### config.mk
export PLATFORM = ihp-sg13g2
export DESIGN_NAME = int_to_fp27
export DESIGN_NICKNAME = d
export VERILOG_FILES = /design/src/rtl/int_to_fp27.sv
export SDC_FILE = /design/constraint.sdc
export NUM_CORES = 1
export LEC_CHECK = 0
export ABC_CLOCK_PERIOD_IN_PS = 5600
export BUFFER_PORTS_ARGS = -buffer_cell sg13g2_buf_2
export CAP_MARGIN = 20
export CORE_ASPECT_RATIO = 0.8
export CORE_MARGIN = 18
export CORE_UTILIZATION = 40
export CTS_BUF_LIST = sg13g2_buf_4
export DETAILED_ROUTE_END_ITERATION = 10
export GPL_ROUTABILITY_DRIVEN = 0
export PLACE_DENSITY = 0.65
export SYNTH_ARGS = -nofsm -noshare
export SYNTH_HDL_FRONTEND = slang
export SYNTH_SLANG_ARGS = --single-unit
### constraint.sdc
create_clock -name i_clk -period 5.6 [get_ports i_clk]
set_clock_uncertainty 0.05 [all_clocks]
set_input_delay 1.68 -clock i_clk [delete_from_list [all_inputs] [get_ports i_clk]]
set_output_delay 1.68 -clock i_clk [all_outputs]
set_load 0.03 [all_outputs]
### src/rtl/int_to_fp27.sv
// Three-stage signed fixed-point to 27-bit float converter (sign, 8-bit biased exponent, 18-bit mantissa).
// Mantissa is truncated toward zero; zero and idle slots produce 27'h0.
module int_to_fp27 #(
    parameter int unsigned INT_WIDTH = 16,
    parameter int unsigned FRAC_BITS = 0
) (
    input  logic                 i_clk,
    input  logic                 i_reset,
    input  logic                 i_en,
    input  logic                 i_valid,
    input  logic [INT_WIDTH-1:0] i_int,
    output logic                 o_valid,
    output logic [26:0]          o_float
);

    localparam int unsigned POS_W  = $clog2(INT_WIDTH);
    localparam int unsigned MANT_W = 18;
    localparam int unsigned EXP_W  = 8;
    localparam int unsigned EXT_W  = INT_WIDTH + MANT_W;
    localparam int unsigned FLT_W  = 1 + EXP_W + MANT_W;

    // stage 1: sign and magnitude
    logic                 s1_valid_d, s1_valid_q;
    logic                 s1_sign_d,  s1_sign_q;
    logic [INT_WIDTH-1:0] s1_mag_d,   s1_mag_q;

    // stage 2: zero flag and leading-one position
    logic                 s2_valid_d, s2_valid_q;
    logic                 s2_sign_d,  s2_sign_q;
    logic                 s2_zero_d,  s2_zero_q;
    logic [POS_W-1:0]     s2_pos_d,   s2_pos_q;
    logic [INT_WIDTH-1:0] s2_mag_d,   s2_mag_q;

    // stage 3: packed result
    logic                 out_valid_d, out_valid_q;
    logic [FLT_W-1:0]     out_float_d, out_float_q;

    logic [POS_W-1:0]     shamt;
    logic [INT_WIDTH-1:0] norm;
    logic [EXT_W-1:0]     ext;
    logic [MANT_W-1:0]    mant;
    logic [EXP_W-1:0]     expo;

    // Idle slots carry a zero magnitude so o_float reads 0 whenever o_valid is low.
    // The most-negative input negates to 2^(INT_WIDTH-1), which fits unsigned.
    always_comb begin
        s1_valid_d = i_valid;
        s1_sign_d  = 1'b0;
        s1_mag_d   = '0;
        if (i_valid) begin
            s1_sign_d = i_int[INT_WIDTH-1];
            s1_mag_d  = i_int[INT_WIDTH-1] ? (~i_int + INT_WIDTH'(1)) : i_int;
        end
    end

    always_comb begin
        s2_valid_d = s1_valid_q;
        s2_sign_d  = s1_sign_q;
        s2_mag_d   = s1_mag_q;
        s2_zero_d  = (s1_mag_q == '0);
        s2_pos_d   = '0;
        for (int unsigned i = 0; i < INT_WIDTH; i++) begin
            if (s1_mag_q[i]) begin
                s2_pos_d = POS_W'(i);
            end
        end
    end

    // Leading one is shifted to the MSB; the 18 bits beneath it (zero-padded) form the mantissa.
    always_comb begin
        shamt       = POS_W'(INT_WIDTH - 1) - s2_pos_q;
        norm        = s2_mag_q << shamt;
        ext         = {norm, MANT_W'(0)};
        mant        = MANT_W'(ext >> (INT_WIDTH - 1));
        expo        = EXP_W'(127) + EXP_W'(s2_pos_q) - EXP_W'(FRAC_BITS);
        out_valid_d = s2_valid_q;
        out_float_d = s2_zero_q ? '0 : {s2_sign_q, expo, mant};
    end

    always_ff @(posedge i_clk or posedge i_reset) begin
        if (i_reset) begin
            s1_valid_q  <= 1'b0;
            s1_sign_q   <= 1'b0;
            s1_mag_q    <= '0;
            s2_valid_q  <= 1'b0;
            s2_sign_q   <= 1'b0;
            s2_zero_q   <= 1'b0;
            s2_pos_q    <= '0;
            s2_mag_q    <= '0;
            out_valid_q <= 1'b0;
            out_float_q <= '0;
        end else if (i_en) begin
            s1_valid_q  <= s1_valid_d;
            s1_sign_q   <= s1_sign_d;
            s1_mag_q    <= s1_mag_d;
            s2_valid_q  <= s2_valid_d;
            s2_sign_q   <= s2_sign_d;
            s2_zero_q   <= s2_zero_d;
            s2_pos_q    <= s2_pos_d;
            s2_mag_q    <= s2_mag_d;
            out_valid_q <= out_valid_d;
            out_float_q <= out_float_d;
        end
    end

    assign o_valid = out_valid_q;
    assign o_float = out_float_q;

endmodule

## Yosys cells after proc, flatten, opt, wreduce, memory -nomap -nowiden

Cells that the tools add are included.

| word-level totals | value |
|---|---|
| flip-flop bits (word level) | 69 |
| latch bits | 0 |
| bits in writable memories | 0 |
| memory bits (read-only) | 0 |
| output and inout bits | 28 |
| word-level logic and storage cells | 35 |
| memories kept | 0 |

| cells by class | value |
|---|---|
| $add $sub $neg | 3 |
| multipliers | 0 |
| div/mod/pow operators | 0 |
| order comparisons | 0 |
| equal/unequal tests | 0 |
| shifts and indexed selects | 1 |
| multiplexer cells | 19 |
| bitwise logic cells | 1 |
| reduce and logical (&&, ||, !) cells | 1 |

Operator list:

| kind | count |
|---|---|
| two-way mux 4 bit | 14 |
| two-way mux 16 bit | 2 |
| two-way mux 27 bit | 1 |
| adder 16 x 1 -> 16 bit, second input constant | 1 |
| zero test 16 bit | 1 |
| inverter 16 bit | 1 |
| left shift 16 x 4 -> 15 bit | 1 |
| adder 7 x 4 -> 8 bit, first input constant | 1 |
| subtractor 4 bit, first input constant | 1 |
| two-way mux 1 bit | 2 |

## Logic depth before layout (Yosys ltp)

Gate-level depths: netlist of run 1.

| depth | value |
|---|---|
| depth in word-level cells | 15 |
| mapped depth | 8 |
| depth with buffers taken out | 5 |

## Worst setup path after synthesis of run 1

No wires, ideal clock.

| timing path | value |
|---|---|
| path kind | input to register |
| start | input port i_int[0] |
| end | register s1_mag_q[14] |
| data arrival time | 2361 ps |
| required time | 5424 ps |
| slack | 3062 ps |
| stages | 5 |
| path buffers | 0 |
| cells stage by stage | nor4_2 nand3_1 o21ai_1 xnor2_1 o21ai_1 |

| between the ends | value |
|---|---|
| longest elaborated chain between the ends | 4 |

Ends and longest elaborated chain:

| what | line | RTL |
|---|---|---|
| start: declaration | 11 | `input logic [INT_WIDTH-1:0] i_int,` |
| inverter 16 bit | 52 | `s1_mag_d = i_int[INT_WIDTH-1] ? (~i_int + INT_WIDTH'(1)) : i_int;` |
| adder 16 x 1 -> 16 bit | 52 |  |
| two-way mux 16 bit | 52 |  |
| two-way mux 16 bit | 50 | `if (i_valid) begin` |
| end signal: assignment | 95 | `s1_mag_q <= s1_mag_d;` |
| end: declaration | 25 | `logic [INT_WIDTH-1:0] s1_mag_d, s1_mag_q;` |

No other way between the ends.
A chain may end at the register's enable or synchronous reset.

==> out/metrics.cfg, run 1 <==
[global_route]
grt_pass1_vias=2816
grt_max_degree=17
groute.usage.overall=0.0592
antenna_found_initial=0
grt-ovfl-total=0
grt_pass1_wl_um=17500

[setup_path]
cp_common_cell=buf_1
crit_fanout=8
worstSetupStartpointType=primary input
path_cells=buf_2 > inv_1 > buf_1 > buf_1 > buf_1 > buf_1
critical_path_class=primary input to async pin
critical_path.max_stage_delay_ns=0.23
slowest_stage=buf_1
cp-end-kind=async pin
cp.arrival_ns=2.71
critPathRequiredTime_ns=5.65

[timing]
hold_viol_final=0
fin_crit_sh=0.475
tightest_slew_ns=0.276
fin_crit_ns=2.66
setup_viol=0
holdWs_ns=0.243
fmax_mhz=376
drv_fanout=1
slew_violations=0
rsz0062_at_grt=false
worst_slack_ns=2.94
tns_ns=0
slew-limit-headroom=0.890

[status]
violations=max-fanout violations
status=finished, violations left

[logic_synthesis]
syn-mean-instance-area_um2=18.0
synth-seq-cells=63
synthTopCellsByCount=dfrbpq_1, mux2_1, nand2_1
yosys_warnings=1
syn_area_um2=6290
yosys.cell_count.top_type=dfrbpq_1
yosys.area.top_type=dfrbpq_1
synth_cells=349
ys_seq_area_frac=0.491
synth_top_area_frac=0.491
synthTopCellsByArea=dfrbpq_1, mux2_1, o21ai_1
ys_types=31
synth_flop_cell=dfrbpq_1

[detailed_routing]
vias_per_cell=6.26
drt_pass1_iterations=4
wl_um=10900
num_vias=2630
ant_nets=0
drt-initial-drc-count=205
wire_per_inst_um=25.9
drc=0

[clock_tree]
cts_hold_buf=0
clk_path_buf_depth=2
clock-sinks=63
cts-root-buf=buf_4
postCtsSetupBuffers=0
cts.clk_slew.worst_paths_ns=0.04
cts_tree=built
clk_latency_ns=0.29
cts_resized=0
cts_made_buffers=17
h-tree-depth=4

[floorplan]
dieWidth_um=176
design.core.area_um2=15300
start_util=0.411
rows=29
io_pins=48
die_area_um2=26100
die_h_um=148
taps=0

[worst_hold_path]
hold_class=register to register

[final_layout]
fin_nets=441
area_growth_pct=10.8
antennaDiodeCount=0
drive_gt1_frac=0.152

[place]
dp_hpwl_um=8830
place_ws_ns=2.63
port_buffers=44

[job]
max-cap-violations=0

[power_and_ir_drop]
power_density_nw_per_um2=174
p_leak_uw=0.550
ir_drop_mv=1.82

area by class of cell:
| type | instances | area (um2) |
|---|---|---|
| clock buffer | 17 | 247 |
| clock inverter | 1 | 5.44 |
| fill | 941 | 8340 |
| inverter | 21 | 114 |
| multi-input combinational | 240 | 2870 |
| sequential | 63 | 3090 |
| tie | 3 | 21.8 |
| timing repair buffer | 75 | 624 |
logic make-up after synthesis:
group	after synthesis	synth area share
simple gates	113	0.156
compound gates	66	0.106
flops	63	0.491
mux	48	0.164
buf+inv	45	0.0522
xor+xnor	13	0.0300
other cells	1	0.00115
sequential cells by signal (all words and copies together) (netlist names), 4 cells and up:
signal / count
o_float: 22
s1_mag_q: 16
s2_pos_q: 4
s2_mag_q: 15
critical path, delay by kind of cell:
kind	cells	cell delay, ns
buf+inv	6	1.03
cells in the final DEF, fill, tap and decap left out:
cell,netlist,layout
a21o_1,7,7
a21oi_1,5,5
a221oi_1,3,3
a22oi_1,15,15
and2_1,6,6
buf_1,19,31
buf_2,1,44
buf_4,3,17
dfrbpq_1,63,63
inv_1,21,22
mux2_1,39,39
mux2_2,1,1
mux4_1,8,8
nand2_1,38,38
nand2b_1,4,4
nand3_1,9,9
nand3b_1,3,3
nand4_1,3,3
nor2_1,17,17
nor2b_1,15,15
nor3_1,10,10
nor4_1,2,2
nor4_2,2,2
o21ai_1,36,36
or2_1,2,2
or3_1,1,1
or4_1,1,1
tielo,1,3
xnor2_1,6,6
xor2_1,7,7
stage by stage:
stage / cell area, um2 / utilization / instances / total power [uW]
after floorplan: 6310 / - / 351 / 938
after global placement: 6720 / 0.439 / 402 / 1010
after detailed placement: 6720 / 0.439 / 402 / 1010
after CTS: 6970 / 0.455 / 420 / 1220
after global routing: 6970 / 0.455 / 420 / 1270
final: 6970 / 0.455 / 420 / 1210
path summary, 6_finish.rpt:
kind | cells after the start | slack, ns | to | start
min reg2reg | 2 | 0.24 | o_float[9] | o_float[9]
max reg2reg | 7 | 4.05 | o_float[16] | s2_pos_q[0]
min | 2 | 0.24 | o_float[9] | o_float[9]
max in group i_clk | 9 | 2.99 | s1_mag_q[9] | i_en
min in group asynchronous | 2 | 1.66 | s2_mag_q[14] | i_reset
max | 6 | 2.94 | o_float[9] | i_reset
where the power goes:
group	internal (uW)	total [uW]	switching, uW
registers	700	738	37.8
logic	128	265	137
clock network	110	208	96.9
metal layers:
metal / GRT usage / wire, um / vias up
Metal5: 0 / 0 / -
Metal4: 0 / 205 / 0
Metal3: 0.0988 / 5170 / 38
Metal2: 0.143 / 5490 / 1177
Metal1: - / - / 1415
Note: power is estimated with default switching activity, not from simulation.
==> run 2, diff against run 1 <==
--- a/config.mk
+++ b/config.mk
@@ -5,7 +5,7 @@
 export SDC_FILE = /design/constraint.sdc
 export NUM_CORES = 1
 export LEC_CHECK = 0
-export ABC_CLOCK_PERIOD_IN_PS = 5600
+export ABC_CLOCK_PERIOD_IN_PS = 2500
 export BUFFER_PORTS_ARGS = -buffer_cell sg13g2_buf_2
 export CAP_MARGIN = 20
 export CORE_ASPECT_RATIO = 0.8
==> constraint.sdc (replaced) <==
create_clock -name i_clk -period 2.5 [get_ports i_clk]
set_clock_uncertainty 0.05 [all_clocks]
set_input_delay 0.75 -clock i_clk [delete_from_list [all_inputs] [get_ports i_clk]]
set_output_delay 0.75 -clock i_clk [all_outputs]
set_load 0.03 [all_outputs]
==> run 2 against run 1 <==
The run still ends with max-fanout violations unresolved. Count of clock-buffer cells in the layout stayed put. First-iteration DRC count decreased by 29%. Die area unchanged. Via count rose by 2.8%. Flip-flop and latch count did not move. Global-route usage about the same. Worst setup slack lost 2.0 ns. Combinational power up 120%. Total power is 120% higher. Non-clock buffer count is 5 higher. Final area is 0.52% higher. Largest power group unchanged.
==> out/metrics.cfg, run 2 (synthesis gave the netlist of run 1 again) <==
[power_and_ir_drop]
intPower_uw=2100  ; +120%
sw_frac_of_total=0.226  ; +0.00129
p_seq_frac=0.606  ; -0.003
power_density_nw_per_um2=388  ; +120%
clockPowerShare=0.175  ; +0.003
power_uw=2720  ; +120%
p_sw_uw=614  ; +130%
combPwrFrac=0.218  ; about the same
ir_drop_mv=2.52  ; +39%
p_leak_uw=0.552  ; +0.32%

[timing]
drv_fanout=1  ; unchanged
fmax_mhz=625
setup_viol=0  ; unchanged
tightest_slew_ns=0.288  ; +0.0121 ns
fin_crit_sh=0.640
holdWs_ns=0.241  ; -0.00261 ns
tns_ns=0  ; unchanged
rsz0062_at_grt=false
fin_crit_ns=1.60
slew_violations=0  ; unchanged
hold_viol_final=0  ; unchanged
slew-limit-headroom=0.885  ; -0.00484

[clock_tree]
cts-root-buf=buf_4
cts_made_buffers=17  ; unchanged
clock-sinks=63  ; unchanged
clk_path_buf_depth=2  ; unchanged
cts_hold_buf=0  ; unchanged
cts_resized=0  ; unchanged
postCtsSetupBuffers=0  ; unchanged
clk_latency_ns=0.28  ; about the same
cts_tree=built
h-tree-depth=4  ; unchanged
cts.clk_slew.worst_paths_ns=0.04  ; about the same

[detailed_routing]
drt-initial-drc-count=146  ; -29%
drc=0  ; unchanged
vias_per_cell=6.36  ; +1.6%
wl_um=10900  ; +0.15%
wire_per_inst_um=25.6  ; -1.0%
drt_pass1_iterations=4  ; unchanged
num_vias=2703  ; +2.8%
ant_nets=0  ; unchanged

[setup_path]
cp_common_cell=and2_1
critical_path.max_stage_delay_ns=0.22  ; about the same
cp.arrival_ns=1.70  ; -1.01 ns
slowest_stage=nor2b_1
worstSetupStartpointType=primary input
critPathRequiredTime_ns=2.60  ; -3.05 ns
cp-end-kind=register
regToRegSetupSlack_ns=0.94  ; -3.11 ns
path_cells=buf_2 > buf_1 > nor2b_1 > and2_1 > and2_1 > a22oi_1 > o21ai_1
crit_fanout=8  ; unchanged
critical_path_class=primary input to register

[global_route]
antenna_found_initial=0  ; unchanged
groute.usage.overall=0.0590  ; -0.000229
grt-ovfl-total=0  ; unchanged
grt_max_degree=17  ; unchanged
grt_pass1_vias=2859  ; +1.5%
grt_pass1_wl_um=17400  ; -0.54%

[final_layout]
final_cell_mix=dfrbpq_1, buf_2, mux2_1
drive_gt1_frac=0.151  ; -0.00179
fin_nets=446  ; +1.1%
finalNonFillerCells=425  ; +1.2%
final_common_cell=dfrbpq_1
antennaDiodeCount=0  ; unchanged
area_growth_pct=11.3
finalInstanceArea_um2=7000  ; +0.52%
largest_register_ffs=22  ; unchanged

[floorplan]
die_area_um2=26100  ; unchanged
rows=29  ; unchanged
die_h_um=148  ; unchanged
start_util=0.411  ; unchanged
design.core.area_um2=15300  ; unchanged
dieWidth_um=176  ; unchanged
taps=0  ; unchanged
io_pins=48  ; unchanged

[job]
max-cap-violations=0  ; unchanged

[place]
port_buffers=44  ; unchanged
place_area_um2=6750  ; +0.54%
dp_hpwl_um=8740  ; -1.0%
dp.cells=407  ; +1.2%

[status]
status=finished, violations left
violations=max-fanout violations

[worst_hold_path]
hold_class=register to register

[run 2: cell count changes in the layout (fill, tap and decap cells not counted)]
| cell | change |
|---|---|
| buf_1 | +5 |
[run 2: area by class of cell]
class	count	area, um2
Fill cell	919	8310
Sequential cell	63	3090
Multi-Input combinational cell	240	2870
Timing Repair Buffer	80	660
Clock buffer	17	247
Inverter	21	114
Tie cell	3	21.8
Clock inverter	1	5.44
[run 2: critical path, delay by kind of cell]
family | cells | cell delay [ns]
compound gates | 2 | 0.12
simple gates | 3 | 0.57
buf+inv | 2 | 0.26
[run 2: final timing paths]
kind,from,cells past startpoint,end
min in group asynchronous,i_reset,2,s1_mag_q[12]
max in group asynchronous,i_reset,4,s1_mag_q[2]
setup / recovery,i_en,7,o_float[12]
hold reg to reg,o_float[9],2,o_float[9]
setup reg to reg,s2_pos_q[1],7,o_float[14]
hold / removal,o_float[9],2,o_float[9]
[run 2: power by group through the flow]
stage	Clock (uW)	Sequential (uW)	Combinational (uW)
global route	531	1670	647
global placement	0	1660	591
finish	476	1650	593
detailed placement	0	1670	599
CTS	491	1650	600
floorplan	0	1710	387
[run 2: through the flow]
step                setup slack, ns  utilization
floorplan                     0.388            -
global placement              0.611        0.441
detailed placement            0.589        0.441
CTS                           0.888        0.457
global route                  0.808        0.457
finish                        0.899        0.457
[run 2: metal layers]
metal	part of all wire	wire (um)	GRT usage
Metal2	0.46	5060	0.136
Metal5	0.0015	16	0
Metal3	0.50	5430	0.103
Metal4	0.035	383	0
==> run 3, diff against run 2 <==
--- a/config.mk
+++ b/config.mk
@@ -5,7 +5,7 @@
 export SDC_FILE = /design/constraint.sdc
 export NUM_CORES = 1
 export LEC_CHECK = 0
-export ABC_CLOCK_PERIOD_IN_PS = 2500
+export ABC_CLOCK_PERIOD_IN_PS = 1450
 export BUFFER_PORTS_ARGS = -buffer_cell sg13g2_buf_2
 export CAP_MARGIN = 20
 export CORE_ASPECT_RATIO = 0.8
@@ -14,7 +14,7 @@
 export CTS_BUF_LIST = sg13g2_buf_4
 export DETAILED_ROUTE_END_ITERATION = 10
 export GPL_ROUTABILITY_DRIVEN = 0
-export PLACE_DENSITY = 0.65
+export PLACE_DENSITY = 0.67
 export SYNTH_ARGS = -nofsm -noshare
 export SYNTH_HDL_FRONTEND = slang
 export SYNTH_SLANG_ARGS = --single-unit
==> constraint.sdc (replaced) <==
create_clock -name i_clk -period 1.45 [get_ports i_clk]
set_clock_uncertainty 0.05 [all_clocks]
set_input_delay 0.435 -clock i_clk [delete_from_list [all_inputs] [get_ports i_clk]]
set_output_delay 0.435 -clock i_clk [all_outputs]
set_load 0.03 [all_outputs]
==> run 3 against run 2 <==
The run still ends with max-fanout violations unresolved. Sequential share of layout area decreased by 0.92 points. Register-to-register slack got worse by 0.76 ns. Combinational power increased by 79%. Worst hold slack got worse by 0.00077 ns. Final area increased by 2.1%. Routed wire length increased by 3.5%. Final cell count increased by 2.8%. Sequential power increased by 73%. Worst setup slack got worse by 0.72 ns. Via count increased by 0.48%. Highest routed layer is now Metal4.
==> out/metrics.cfg, run 3 (synthesis gave the netlist of run 1 again) <==
[final_layout]
final_cell_mix=dfrbpq_1, buf_2, mux2_1
final_common_cell=dfrbpq_1
area_growth_pct=13.7
fin_nets=458  ; +2.7%
largest_register_ffs=22  ; unchanged
post-route-util=0.467  ; +0.00972
antennaDiodeCount=0  ; unchanged
drive_gt1_frac=0.178  ; +0.0279
n_fill_cell=923  ; +0.44%

[global_route]
antenna_found_initial=0  ; unchanged
grt-ovfl-total=0  ; unchanged
groute.usage.overall=0.0613  ; +0.00229
grt_pass1_wl_um=18300  ; +5.2%
grt_pass1_vias=3046  ; +6.5%
grt_max_degree=17  ; unchanged

[floorplan]
die_area_um2=26100  ; unchanged
io_pins=48  ; unchanged
rows=29  ; unchanged
start_util=0.411  ; unchanged
dieWidth_um=176  ; unchanged
taps=0  ; unchanged
design.core.area_um2=15300  ; unchanged
die_h_um=148  ; unchanged

[detailed_routing]
drt_pass1_iterations=4  ; unchanged
metal2_length_um=5460  ; +7.9%
metal4_length_um=158  ; -59%
drt-initial-drc-count=154  ; +5.5%
wire_per_inst_um=25.8  ; +0.68%
ant_nets=0  ; unchanged
drc=0  ; unchanged
route.metal3.wl_um=5650  ; +4.2%
wl_um=11300  ; +3.5%
vias_per_cell=6.22  ; -2.3%
num_vias=2716  ; +0.48%

[clock_tree]
cts-root-buf=buf_4
cts_resized=0  ; unchanged
clock-sinks=63  ; unchanged
clk_latency_ns=0.28  ; about the same
h-tree-depth=4  ; unchanged
cts.clk_slew.worst_paths_ns=0.04  ; about the same
cts_tree=built
postCtsSetupBuffers=0  ; unchanged
cts_made_buffers=17  ; unchanged
cts_hold_buf=0  ; unchanged
clk_path_buf_depth=2  ; unchanged

[timing]
setup_viol=0  ; unchanged
hold_viol_final=0  ; unchanged
fmax_mhz=788
tightest_slew_ns=0.229  ; -0.0588 ns
fin_crit_sh=0.875
rsz0062_at_grt=false
fin_crit_ns=1.27
slew_violations=0  ; unchanged
holdWs_ns=0.240  ; -0.000768 ns
worst_slack_ns=0.182  ; -0.718 ns
slew-limit-headroom=0.909  ; +0.0234
drv_fanout=1  ; unchanged
tns_ns=0  ; unchanged

[power_and_ir_drop]
p_leak_uw=0.542  ; -1.7%
power_density_nw_per_um2=661  ; +70%
ir_drop_mv=5.34  ; +110%

[setup_path]
cp-end-kind=register
worstSetupStartpointType=register
critical_path_class=register to register
critPathRequiredTime_ns=1.57  ; -1.03 ns
cp.arrival_ns=1.38  ; -0.32 ns
crit_fanout=7  ; -1

[job]
max-cap-violations=0  ; unchanged

[worst_hold_path]
hold_class=register to register

[status]
violations=max-fanout violations
status=finished, violations left

[place]
port_buffers=44  ; unchanged
dp_hpwl_um=8980  ; +2.7%
place_ws_ns=-0.00160  ; -0.591 ns

run 3: cell types whose count changed in the layout (fill, tap and decap cells not counted), sizes merged:
cell / change
buf: +12
run 3: area by class of cell:
class / instances / area (um2) / area share
sequential: 63 / 3090 / 0.432
tie: 3 / 21.8 / 0.00304
clock inverter: 1 / 5.44 / 0.000761
inverter: 21 / 116 / 0.0162
multi-input combinational: 240 / 2870 / 0.401
clock buffer: 17 / 247 / 0.0345
timing repair buffer: 92 / 807 / 0.113
run 3: metal layers:
layer | GRT usage | part of all wire | up-vias
Metal3 | 0.110 | 0.50 | 29
Metal5 | 0 | 0 | -
Metal4 | 0 | 0.014 | 0
Metal2 | 0.138 | 0.48 | 1233
Metal1 | - | - | 1454
run 3: final timing paths:
| kind | from | endpoint | slack [ns] | cells past startpoint |
|---|---|---|---|---|
| max | s2_pos_q[1] | o_float[14] | 0.18 | 6 |
| min in group asynchronous | i_reset | s2_mag_q[12] | 0.38 | 2 |
| max in group asynchronous | i_reset | s1_mag_q[13] | 0.61 | 4 |
| max reg2reg | s2_pos_q[1] | o_float[14] | 0.18 | 6 |
| min | o_float[5] | o_float[5] | 0.24 | 2 |
| min reg2reg | o_float[5] | o_float[5] | 0.24 | 2 |
run 3: through the flow:
step | area [um2] | instances | power (uW)
4_1_cts | 7150 | 437 | 4760
3_5_place_dp | 6900 | 419 | 3940
5_1_grt | 7150 | 437 | 4950
3_3_place_gp | 6900 | 419 | 3920
2_1_floorplan | 6310 | 351 | 3620
6_report | 7150 | 437 | 4730
run 3: report_power, final:
group,total [uW],switching (uW),internal [uW]
Combinational,1060,537,521
Sequential,2850,148,2700
Clock,823,395,427
run 3: critical path: stages (launching register included):
cell,delay (ns)
dfrbpq_1,0.27
buf_2,0.18
mux2_1,0.20
mux4_1,0.21
a22oi_1,0.10
nor3_1,0.06
a21o_1,0.10
